## src/rtl/seq_controle_if.sv

```systemverilog
// Handshake bundle between seq_controle and its instruction memory, ALU, register file and data memory.
// The step input exists only when SEQ_SINGLE_STEP_EN is defined.
interface seq_controle_if #(
  parameter int PC_W   = 8,
  parameter int ADDR_W = 4
);
  logic              start;
  logic              instr_ready;
  logic [2:0]        opcode;
  logic              alu_done;
  logic              mem_ack;
`ifdef SEQ_SINGLE_STEP_EN
  logic              step;
`endif
  logic [PC_W-1:0]   pc;
  logic              fetch_req;
  logic              ir_load;
  logic              alu_start;
  logic              mem_req;
  logic              mem_we;
  logic              clr_en;
  logic [ADDR_W-1:0] clr_addr;
  logic              reg_we;
  logic              busy;
  logic              halted;

  modport master (
`ifdef SEQ_SINGLE_STEP_EN
    input  step,
`endif
    input  start, instr_ready, opcode, alu_done, mem_ack,
    output pc, fetch_req, ir_load, alu_start, mem_req, mem_we,
    output clr_en, clr_addr, reg_we, busy, halted
  );

  modport slave (
`ifdef SEQ_SINGLE_STEP_EN
    output step,
`endif
    output start, instr_ready, opcode, alu_done, mem_ack,
    input  pc, fetch_req, ir_load, alu_start, mem_req, mem_we,
    input  clr_en, clr_addr, reg_we, busy, halted
  );
endinterface

```

## src/rtl/seq_controle.sv

```systemverilog
// Multicycle instruction sequencer: fetch, decode, execute, memory, writeback, memory clear and halt.
// Optional single-step pause after each instruction when SEQ_SINGLE_STEP_EN is defined.
module seq_controle #(
  parameter int PC_W      = 8,
  parameter int MEM_DEPTH = 16,
  parameter int ADDR_W    = 4
) (
  input  logic           clk,
  input  logic           rst_n,
  seq_controle_if.master bus
);

  typedef enum logic [3:0] {
    IDLE, FETCH, DECODE, EXEC, MEM, WB, CLEAR, HALT
`ifdef SEQ_SINGLE_STEP_EN
    , PAUSE
`endif
  } state_t;

  typedef struct packed {
    logic fetch_req;
    logic alu_start;
    logic mem_req;
    logic mem_we;
    logic clr_en;
    logic reg_we;
    logic busy;
    logic halted;
  } outs_t;

  localparam logic [ADDR_W-1:0] CLR_LAST = ADDR_W'(MEM_DEPTH - 1);
`ifdef SEQ_SINGLE_STEP_EN
  localparam state_t DONE_ST = PAUSE;
`else
  localparam state_t DONE_ST = FETCH;
`endif

  state_t            state, state_n;
  logic [PC_W-1:0]   pc, pc_n;
  logic [ADDR_W-1:0] clr_addr, clr_addr_n;
  logic [2:0]        op_q, op_n;
  outs_t             outs;

  // Outputs are registered from the next state, so they track the state register exactly.
  function automatic outs_t state_outs(input state_t s, input logic [2:0] op, input logic entry);
    outs_t o;
    o      = '0;
    o.busy = (s != IDLE) && (s != HALT);
    case (s)
      FETCH:   o.fetch_req = 1'b1;
      EXEC:    o.alu_start = entry;
      MEM: begin
        o.mem_req = 1'b1;
        o.mem_we  = (op == 3'b111);
      end
      WB:      o.reg_we    = 1'b1;
      CLEAR:   o.clr_en    = 1'b1;
      HALT:    o.halted    = 1'b1;
      default: ;
    endcase
    return o;
  endfunction

  always_comb begin
    state_n    = state;
    pc_n       = pc;
    clr_addr_n = clr_addr;
    op_n       = op_q;
    case (state)
      IDLE:   if (bus.start) state_n = FETCH;
      FETCH:  if (bus.instr_ready) state_n = DECODE;
      DECODE: begin
        op_n = bus.opcode;
        case (bus.opcode)
          3'b100:         state_n = CLEAR;
          3'b101:         state_n = HALT;
          3'b110, 3'b111: state_n = MEM;
          default:        state_n = EXEC;
        endcase
      end
      // add/sub finish in one cycle; mul/div wait for the ALU
      EXEC: begin
        if ((op_q == 3'b000) || (op_q == 3'b001) || bus.alu_done) state_n = WB;
      end
      MEM: begin
        if (bus.mem_ack) begin
          if (op_q == 3'b111) begin
            pc_n    = pc + PC_W'(1);
            state_n = DONE_ST;
          end else begin
            state_n = WB;
          end
        end
      end
      WB: begin
        pc_n    = pc + PC_W'(1);
        state_n = DONE_ST;
      end
      CLEAR: begin
        if (clr_addr == CLR_LAST) begin
          clr_addr_n = '0;
          pc_n       = pc + PC_W'(1);
          state_n    = DONE_ST;
        end else begin
          clr_addr_n = clr_addr + ADDR_W'(1);
        end
      end
      HALT: ;
`ifdef SEQ_SINGLE_STEP_EN
      PAUSE:  if (bus.step) state_n = FETCH;
`endif
      default: state_n = IDLE;
    endcase
  end

  always_ff @(posedge clk or negedge rst_n) begin
    if (!rst_n) begin
      state    <= IDLE;
      pc       <= '0;
      clr_addr <= '0;
      op_q     <= '0;
      outs     <= '0;
    end else begin
      state    <= state_n;
      pc       <= pc_n;
      clr_addr <= clr_addr_n;
      op_q     <= op_n;
      outs     <= state_outs(state_n, op_n, state_n != state);
    end
  end

  assign bus.pc        = pc;
  assign bus.fetch_req = outs.fetch_req;
  assign bus.ir_load   = outs.fetch_req & bus.instr_ready;
  assign bus.alu_start = outs.alu_start;
  assign bus.mem_req   = outs.mem_req;
  assign bus.mem_we    = outs.mem_we;
  assign bus.clr_en    = outs.clr_en;
  assign bus.clr_addr  = clr_addr;
  assign bus.reg_we    = outs.reg_we;
  assign bus.busy      = outs.busy;
  assign bus.halted    = outs.halted;

endmodule

```

## src/flat_wrapper.sv

```systemverilog
// flat-port wrapper written by rule: the top's interface ports become plain ports
module seq_controle_flat 
#(
  parameter int PC_W      = 8,
  parameter int MEM_DEPTH = 16,
  parameter int ADDR_W    = 4
)
  (clk, rst_n, bus_start, bus_instr_ready, bus_opcode, bus_alu_done, bus_mem_ack, bus_pc, bus_fetch_req, bus_ir_load, bus_alu_start, bus_mem_req, bus_mem_we, bus_clr_en, bus_clr_addr, bus_reg_we, bus_busy, bus_halted);
  seq_controle_if #(.PC_W(PC_W), .ADDR_W(ADDR_W)) bus_i ();
  input  logic clk;
  input  logic rst_n;
  input wire logic [$bits(bus_i.start)-1:0] bus_start;
  input wire logic [$bits(bus_i.instr_ready)-1:0] bus_instr_ready;
  input wire logic [$bits(bus_i.opcode)-1:0] bus_opcode;
  input wire logic [$bits(bus_i.alu_done)-1:0] bus_alu_done;
  input wire logic [$bits(bus_i.mem_ack)-1:0] bus_mem_ack;
  output wire logic [$bits(bus_i.pc)-1:0] bus_pc;
  output wire logic [$bits(bus_i.fetch_req)-1:0] bus_fetch_req;
  output wire logic [$bits(bus_i.ir_load)-1:0] bus_ir_load;
  output wire logic [$bits(bus_i.alu_start)-1:0] bus_alu_start;
  output wire logic [$bits(bus_i.mem_req)-1:0] bus_mem_req;
  output wire logic [$bits(bus_i.mem_we)-1:0] bus_mem_we;
  output wire logic [$bits(bus_i.clr_en)-1:0] bus_clr_en;
  output wire logic [$bits(bus_i.clr_addr)-1:0] bus_clr_addr;
  output wire logic [$bits(bus_i.reg_we)-1:0] bus_reg_we;
  output wire logic [$bits(bus_i.busy)-1:0] bus_busy;
  output wire logic [$bits(bus_i.halted)-1:0] bus_halted;
  assign bus_i.start = bus_start;
  assign bus_i.instr_ready = bus_instr_ready;
  assign bus_i.opcode = bus_opcode;
  assign bus_i.alu_done = bus_alu_done;
  assign bus_i.mem_ack = bus_mem_ack;
  assign bus_pc = bus_i.pc;
  assign bus_fetch_req = bus_i.fetch_req;
  assign bus_ir_load = bus_i.ir_load;
  assign bus_alu_start = bus_i.alu_start;
  assign bus_mem_req = bus_i.mem_req;
  assign bus_mem_we = bus_i.mem_we;
  assign bus_clr_en = bus_i.clr_en;
  assign bus_clr_addr = bus_i.clr_addr;
  assign bus_reg_we = bus_i.reg_we;
  assign bus_busy = bus_i.busy;
  assign bus_halted = bus_i.halted;
  seq_controle #(.PC_W(PC_W), .MEM_DEPTH(MEM_DEPTH), .ADDR_W(ADDR_W)) u_core (.clk(clk), .rst_n(rst_n), .bus(bus_i));
endmodule
```

## config.mk

```make
export PLATFORM = asap7
export DESIGN_NAME = seq_controle_flat
export DESIGN_NICKNAME = d
export VERILOG_FILES = /design/src/rtl/seq_controle_if.sv /design/src/rtl/seq_controle.sv /design/src/flat_wrapper.sv
export SDC_FILE = /design/constraint.sdc
export NUM_CORES = 1
export LEC_CHECK = 0
export ABC_AREA = 1
export BUFFER_PORTS_ARGS = -buffer_cell BUFx2_ASAP7_75t_R
export CORE_AREA = 1 1 9.8 10
export CORNER = TC
export DETAILED_ROUTE_END_ITERATION = 6
export DIE_AREA = 0 0 10.8 11
export HOLD_SLACK_MARGIN = 2.0
export SLEW_MARGIN = 20
export SYNTH_ARGS = -nofsm -noshare
export SYNTH_HDL_FRONTEND = slang
export SYNTH_SLANG_ARGS = --single-unit
```

## constraint.sdc

```tcl
# times in ps, capacitances in fF
create_clock -name clk -period 320 [get_ports clk]
set_clock_uncertainty 15 [all_clocks]
set_input_delay 16 -clock clk [delete_from_list [all_inputs] [get_ports clk]]
set_output_delay 16 -clock clk [all_outputs]
set_load 1 [all_outputs]
```

; Yosys cells after proc, flatten, opt, wreduce, memory -nomap -nowiden
; Index checks and enable logic that the tools add are counted.
[word_totals]
ff_bits = 27
out_inout_bits = 21
[op_classes]
n_reduce_logical = 9
eq_ne = 26
n_addsub = 2
n_bitwise = 1
muxes = 20
[ops]
columns = operator, n
row1 = "equality test 4 x 3 -> 1 bit, second input constant", 8
row2 = case mux 4 bit (8 select lines), 1
row3 = two-way mux 4 bit, 6
row4 = two-way mux 8 bit, 3
row5 = case mux 8 bit (3 select lines), 1
row6 = "equality test 3 bit, second input constant", 6
row7 = "equality test 4 x 2 -> 1 bit, second input constant", 3
row8 = case mux 3 bit (3 select lines), 1
row9 = "adder 8 x 1 -> 8 bit, second input constant", 1
row10 = "equality test 4 x 1 -> 1 bit, second input constant", 2
row11 = two-way mux 3 bit, 2
row12 = two-way mux 1 bit, 5
row13 = "adder 4 x 1 -> 4 bit, second input constant", 1
row14 = "equality test 4 bit, second input constant", 1
row15 = zero test 4 bit, 1
row16 = "!= test 2 x 1 -> 1 bit, second input constant", 2
row17 = "!= test 4 x 3 -> 1 bit, second input constant", 1
row18 = != test 4 bit, 1
row19 = AND reduction 4 bit, 1
row20 = nonzero test 4 bit, 1
row21 = "equality test 3 x 1 -> 1 bit, second input constant", 1
row22 = zero test 3 bit, 1
row23 = nonzero test 3 bit, 1
row24 = logical OR 1 bit, 2
row25 = 5 further kinds, 5

; Depth between registers and ports, before layout
; Gate-level depths: netlist (run 1).
[depth]
depth_word = 7
ltp_mapped = 9
depth_no_buf = 8

; Least setup slack after synthesis (run 1)
; Ideal clock, no wire load.
[synth_path]
kind = register to register
from = reg u_core.state[2]
to = reg u_core.pc[1] (netlist: u_core.bus.pc[1])
setup_time_ps = 24.8
path_slack_ps = 56.4
stages_incl_launch_ff = 9
n_path_buf = 1
required_time_ps = 280.2
synth_period_minus_slack_ps = 263.6
t_arrival_ps = 223.7
cell_sequence = DFFASRHQNx1 BUFx12f INVx11 AND3x4 AO21x2 NOR2x2 NAND2x2 INVx1 AOI21x1
[synth_via]
elab_chain_len = 3
word_cells_on_any_way = 9
[synth_lines]
columns = item, line_no
row1 = "start, declared", seq_controle.sv:38  ; state_t state, state_n;
row2 = "start signal, assigned", seq_controle.sv:124  ; state <= state_n;
row3 = equality test 4 x 3 -> 1 bit, seq_controle.sv:69  ; case (state)
row4 = "!= test 2 x 1 -> 1 bit (no line), or another cell as far along", --
row5 = AND reduction 4 bit (no line), --
row6 = "end signal, assigned", seq_controle.sv:125  ; pc <= pc_n;
row7 = "end, declared", seq_controle.sv:39  ; logic [PC_W-1:0] pc, pc_n;
; Several ways; a longest one is shown, not always the timed one.
; A chain may end at the register's enable or synchronous reset.

; Final worst setup path (run 1)
[layout_path]
from = reg u_core.state[0]
to = reg u_core.pc[4] (netlist: u_core.bus.pc[4])
; The elaborated chain is that of the path after synthesis.

==> run summary, run 1 <==
ROUTING
-------------------------------------------------------------------------------------------
Count of TritonRoute iterations in the first routing pass                                 3
Post-DR wirelength/cell                                                             1.27 um
Average vias per placed instance                                                       4.96
Number of design-rule violations left by the first detailed-router iteration             25
Vias                                                                                   1554
Routed wire length                                                                   398 um
Antenna-violating nets left                                                               0
Number of design rule violations left after detail routing                                0

PWR
-------------------------------------------------------------------------------------------
Sequential group share of total power                                                 57.3%
Internal portion of total power                                                   0.0780 mW
Maximum resistive drop on vdd                                                       1070 uV
Net Sw Power                                                                      0.0351 mW
Fraction of power consumed by the clock network                                       33.1%
Combinational share of power                                                           9.7%
Total Power                                                                        0.113 mW
Switching Fraction                                                                    31.0%
Reported leakage power                                                              25.7 nW
Total power divided by cell area                                                3630 nW/um2

TIMING
-------------------------------------------------------------------------------------------
Unrepaired setup endpoints after global routing                                          no
Final period utilization                                                              90.5%
Slew at the pin closest to its max-slew limit                                        115 ps
Count of endpoints failing hold in the final timing report                                0
Time the worst path needs with I/O delays and setup                                  290 ps
Maximum clock frequency                                                            3.45 GHz
Final Max Slew Viols                                                                      0
Setup Viol. Count Final                                                                   0
Accumulated negative setup slack                                                       0 ps
Max-slew headroom at the worst pin                                                    64.1%

FLOORPLAN
-------------------------------------------------------------------------------------------
Height of the chip                                                                    11 um
Area enclosed by the die boundary                                                   119 um2
Num ports                                                                                30
Core Rows                                                                                33
Core area                                                                          77.9 um2
Starting utilization of the core area                                                 32.5%
Chip Width                                                                          10.8 um

GLOBAL ROUTE
-------------------------------------------------------------------------------------------
Total routing resource utilization after global routing                               4.43%
Number of global-route vias before repair                                              1515
Grt ovf                                                                                   0
Global-route wire length before repair                                               674 um
Maximum number of pins on one net before global-route repair                             27

SYNTHESIS
-------------------------------------------------------------------------------------------
Library cell with the largest summed area after synthesis                       DFFASRHQNx1
Commonest cells in the synthesized netlist                                     INVx1, NOR2x1, DFFASRHQNx1
Area share of the largest cell type after synthesis                                   38.9%
Predominant post-synthesis flop cell                                            DFFASRHQNx1
Synthesized instance count                                                              180
Most area-consuming cells after synthesis                                      DFFASRHQNx1, NOR2x1, NAND3x1, NAND2x1, INVx1
Most frequent cell after synthesis                                                    INVx1
Flops & latches, synth                                                                   26
Synthesized area per cell                                                         0.141 um2
Number of distinct standard cells referenced by the synthesized netlist                  28
Sequential element share of the synthesized area                                      38.9%
Synthesis Warnings                                                                        1
Synthesized cell area                                                              25.3 um2
Async SR Flop Fraction                                                                 100%

CLOCK TREE
-------------------------------------------------------------------------------------------
Number of levels in the clock H-tree                                                      1
Maximum clock insertion buffer count                                                      2
TritonCTS clock tree                                                                   done
Number of buffers created by CTS                                                          3
CTS clock-pin slew for the worst setup and hold paths                                 42 ps
Buffer cell driving the clock tree root                                               BUFx2
Insertion delay of the later-clocked pin in the worst-skew pair                       50 ps
TritonCTS Sinks                                                                          26

SETUP PATH
-------------------------------------------------------------------------------------------
Max FO, Critical Path                                                                     9
Worst Path Arrival                                                                   311 ps
Setup crit start kind                                                              register
Critical path class                                                            register to register
Sum of buffers and inverters on the critical path                                         1
Series of cell instances along the critical path                               NOR2x2 > NOR2x1 > INVx1 > AO21x2 > NOR2x2 > NAND2x1 > XOR2x2
Library cell contributing the largest single delay on the critical path         DFFASRHQNx1
Category of cells accounting for the largest share of critical-path delay        flip-flops
Critical Path Sink Type                                                            register
Required arrival time at the worst endpoint                                          341 ps
Cell mode on critical path                                                           NOR2x2
Delay of the slowest cell on the worst path                                           98 ps

RUN STATUS
-------------------------------------------------------------------------------------------
Outcome                                                                        finished, final reports clean

JOB
-------------------------------------------------------------------------------------------
Max-Cap Viols                                                                             0

FINISH
-------------------------------------------------------------------------------------------
Number of fill cells                                                                    421
Register area                                                                      9.86 um2
Total non-filler cell area in the finished layout                                  31.2 um2
Count of nets after finishing                                                           258
P&R area growth vs syn                                                                23.0%
Multi-input gate area in the final layout                                          12.8 um2
Antenna Diode Count                                                                       0
Share of cells above drive strength 1                                                 30.4%

PLACE
-------------------------------------------------------------------------------------------
Half-perimeter wire length of the detailed placement result                          326 um
Count of port buffers added during placement                                             29
Final weighted congestion in routability-driven placement                             0.502
Area of placed instances                                                           30.2 um2

HOLD PATH
-------------------------------------------------------------------------------------------
Worst hold path type                                                           input pin to register

==> repair_timing <==
action / in CTS / in global routing
setup buffers: 0 / 0
hold buffers: 11 / 0
hold endpoints to repair: 32 / 0
gates resized for setup: 0 / 0
==> tightest hold or removal path: stages <==
cell	delay, ps
BUFx2	14
AOI21x1	10
INVx1	13
NOR2x1	13
NOR2x1	11
NAND3x1	11
==> state kept, by name, summed over array words and instances, names as in the netlist <==
signal and cells:
u_core.bus.reg_we 1, u_core.bus.mem_we 1, u_core.bus.mem_req 1, u_core.bus.clr_en 1, u_core.bus.fetch_req 1, u_core.bus.halted 1
u_core.bus.pc 8, u_core.op_q 3, u_core.bus.alu_start 1, u_core.bus.clr_addr 4, u_core.bus.busy 1, u_core.state 3
==> cell families (layout without fill, tap and decap cells) <==
| group | after synthesis | after routing | synth area share (%) |
|---|---|---|---|
| simple gates | 79 | 79 | 35.3 |
| compound gates | 22 | 22 | 9.67 |
| other cells | 1 | 26 | 0.173 |
| flops | 26 | 26 | 38.9 |
| xor+xnor | 9 | 9 | 5.70 |
| buf+inv | 43 | 85 | 10.3 |
==> power groups by stage <==
stage	registers [mW]	logic [mW]	clock network, mW
after floorplan	0.0674	0.00392	0
after global placement	0.0674	0.00890	0
after detailed placement	0.0674	0.00888	0
after CTS	0.0648	0.0109	0.0384
after global routing	0.0647	0.0118	0.0411
final	0.0648	0.0109	0.0374
==> stage by stage <==
step	setup WS, ps	utilization [%]	hold slack [ps]	std cells
final	30.4	40.0	3.67	313
after global routing	20.2	40.0	3.71	313
after CTS	29.7	40.0	3.09	313
after detailed placement	33.8	38.7	24.1	299
after global placement	35.7	38.7	23.6	299
after floorplan	56.4	-	-20.2	205
==> layer usage <==
metal  GRT usage (%)  vias to the layer above  routed length (um)
M1                 -                      648                   -
M2              9.36                      842                 157
M3              9.36                       44                 203
M4             0.946                       20                  19
M5              1.82                        0                  18
M6                 0                        0                   0
M7                 0                        -                   0
==> final cells by class <==
cell class / count / share of cell area [%]
flip-flops and latches: 26 / 31.6
multi-input cells: 110 / 41.2
tie cells: 26 / 3.65
clock buffers: 3 / 0.702
inverters: 38 / 6.03
well taps: 66 / 6.17
repair buffers: 44 / 10.7
==> cells in the final DEF (no fill, tap or decap), drive strengths merged <==
master,netlist,layout
AND4,1,1
AO21,6,6
AOI21,8,8
NAND3,13,13
OAI21,6,6
AOI211,1,1
DFFASRHQN,26,26
XOR2,9,9
INV,38,38
NOR2,32,32
NOR3,4,4
BUF,5,47
AND2,2,2
OR3,1,1
TIEHI,1,26
AND3,2,2
OA21,1,1
NAND2,24,24
==> final timing paths <==
kind                                   from                      to  slack [ps]  cells past startpoint
min in group asynchronous             rst_n  u_core.bus.clr_addr[2]           8                      4
hold reg to reg            u_core.bus.pc[5]        u_core.bus.pc[5]          46                      1
setup / recovery            u_core.state[0]        u_core.bus.pc[4]          30                      7
hold / removal                 bus_alu_done         u_core.state[1]           4                      6
setup reg to reg            u_core.state[0]        u_core.bus.pc[4]          30                      7
max in group asynchronous             rst_n      u_core.bus.mem_req         253                      4
Power figures use the tool's default switching activity.
==> run 2, diff against run 1 <==
Settings changed: CORE_AREA 1 1 9.8 10 to 1 1 10.3 9.5, DIE_AREA 0 0 10.8 11 to 0 0 11.3 10.5, RECOVER_POWER set to 50.
==> run 2 against run 1 <==
  * Fmax fell by 2.1%
  * Highest routed layer unchanged
  * Worst hold slack got worse by 0.25 ps
  * Total power barely moved
  * Sequential power barely moved
==> run summary, run 2 (same netlist as run 1, synthesis figures left out) <==
GLOBAL ROUTE
-------------------------------------------------------------------------------------------
Total routing resource utilization after global routing                               4.53%
Number of global-route vias before repair                                              1568
Grt ovf                                                                                   0
Maximum number of pins on one net before global-route repair                             27
Global-route wire length before repair                                               690 um

ROUTING
-------------------------------------------------------------------------------------------
Vias                                                                                   1566
Antenna-violating nets left                                                               0
Average vias per placed instance                                                       5.07
Number of design rule violations left after detail routing                                0
Post-DR wirelength/cell                                                             1.32 um
Number of design-rule violations left by the first detailed-router iteration             15
Routed wire length                                                                   408 um
Count of TritonRoute iterations in the first routing pass                                 2

TIMING
-------------------------------------------------------------------------------------------
Final period utilization                                                              92.4%
Final Max Slew Viols                                                                      0
Setup Viol. Count Final                                                                   0
Count of endpoints failing hold in the final timing report                                0
Max-slew headroom at the worst pin                                                    63.8%
Time the worst path needs with I/O delays and setup                                  296 ps
Slew at the pin closest to its max-slew limit                                        116 ps
Unrepaired setup endpoints after global routing                                          no
Maximum clock frequency                                                            3.38 GHz
Accumulated negative setup slack                                                       0 ps

CLOCK TREE
-------------------------------------------------------------------------------------------
CTS clock-pin slew for the worst setup and hold paths                                 43 ps
Buffer cell driving the clock tree root                                               BUFx2
TritonCTS Sinks                                                                          26
Insertion delay of the later-clocked pin in the worst-skew pair                       50 ps
Hold bufs inserted after CTS                                                             11
Number of buffers created by CTS                                                          3
Number of levels in the clock H-tree                                                      1
Number of resized instances in the post-cts repair step                                   0
TritonCTS clock tree                                                                   done
Buffers inserted during post-CTS setup optimization                                       0
Maximum clock insertion buffer count                                                      2

PWR
-------------------------------------------------------------------------------------------
Maximum resistive drop on vdd                                                       1300 uV
Reported leakage power                                                              25.9 nW
Total power divided by cell area                                                3640 nW/um2

RUN STATUS
-------------------------------------------------------------------------------------------
Outcome                                                                        finished, final reports clean

SETUP PATH
-------------------------------------------------------------------------------------------
Max FO, Critical Path                                                                     9
Cell mode on critical path                                                           NOR2x2
Sum of buffers and inverters on the critical path                                         2
Library cell contributing the largest single delay on the critical path         DFFASRHQNx1
Series of cell instances along the critical path                               BUFx6f > NOR2x2 > NOR2x1 > INVx1 > AO21x2 > NOR2x2 > NAND2x1 > XOR2x2
Critical path class                                                            register to register
Worst Path Arrival                                                                   321 ps
Category of cells accounting for the largest share of critical-path delay        flip-flops
Delay of the slowest cell on the worst path                                           85 ps
Critical Path Sink Type                                                            register
Setup crit start kind                                                              register
Required arrival time at the worst endpoint                                          345 ps

PLACE
-------------------------------------------------------------------------------------------
Half-perimeter wire length of the detailed placement result                          340 um
Count of port buffers added during placement                                             29
Number of placed instances, taps included                                               295
Final weighted congestion in routability-driven placement                             0.515

FLOORPLAN
-------------------------------------------------------------------------------------------
Core Rows                                                                                31
Starting utilization of the core area                                                 32.8%
Core area                                                                          77.3 um2
Height of the chip                                                                  10.5 um
Num ports                                                                                30
Area enclosed by the die boundary                                                   119 um2
Chip Width                                                                          11.3 um

FINISH
-------------------------------------------------------------------------------------------
Share of cells above drive strength 1                                                 30.4%
Number of flip-flops under the largest register name                                      8
Post-layout instance count excluding filler cells                                       309
Largest regs                                                                   u_core.bus.pc x8, u_core.bus.clr_addr x4
Largest reg by FF count                                                        u_core.bus.pc
Antenna Diode Count                                                                       0
Leading cell type in the layout, fill and taps excluded                               BUFx2
P&R area growth vs syn                                                                22.8%
Count of nets after finishing                                                           258
Most frequent cells in the layout                                              BUFx2, INVx1, NOR2x1

HOLD PATH
-------------------------------------------------------------------------------------------
Worst hold path type                                                           input pin to register

JOB
-------------------------------------------------------------------------------------------
Max-Cap Viols                                                                             0

run 2: cell types whose count changed in the layout (fill, tap and decap cells not counted):
cell and delta:
BUFx6f +1, BUFx3 -1
run 2: report_power, final:
group          internal [mW]  switching, mW  total [mW]
combinational        0.00338        0.00747      0.0109
clock                0.00987         0.0276      0.0375
sequential            0.0648              0      0.0648
run 2: through the flow:
step           hold slack, ps  total power, mW  instance area [um2]  utilization, %  setup WS [ps]
6_report                 3.43            0.113                 31.1            40.3           24.2
3_3_place_gp             24.0           0.0762                 30.1            38.9           33.3
2_1_floorplan           -20.2           0.0713                 26.4               -           56.4
5_1_grt                  4.35            0.118                 31.1            40.3           13.0
3_5_place_dp             24.7           0.0763                 30.1            38.9           28.8
4_1_cts                  2.89            0.115                 31.1            40.3           24.4
run 2: area by class of cell:
type	count	area (um2)
Tie cell	26	1.14
Tap cell	62	1.81
Clock buffer	3	0.219
Inverter	38	1.88
Multi-Input combinational cell	110	12.8
Sequential cell	26	9.86
Fill cell	423	46.2
Timing Repair Buffer	44	3.38
run 2: path summary, 6_finish.rpt:
check                               endpoint              from  cells past startpoint  slack (ps)
max reg2reg                 u_core.bus.pc[4]   u_core.state[1]                      8          24
max in group asynchronous  u_core.bus.reg_we             rst_n                      4         254
min reg2reg                 u_core.bus.pc[1]  u_core.bus.pc[1]                      1          45
min                          u_core.state[1]      bus_alu_done                      6           3
min in group asynchronous   u_core.bus.pc[2]             rst_n                      4           6
max                         u_core.bus.pc[4]   u_core.state[1]                      8          24
run 2: worst reg2reg max path, stage delays in order (launching register included):
cell	delay (ps)
DFFASRHQNx1	85
BUFx6f	33
NOR2x2	17
NOR2x1	14
INVx1	9
AO21x2	29
NOR2x2	29
NAND2x1	18
XOR2x2	35
run 2: metal layers:
layer  wire [um]  track usage (%)
M5            18             1.84
M6             0                0
M4            19             1.01
M2           169             10.1
M3           202             9.08
M7             0                0
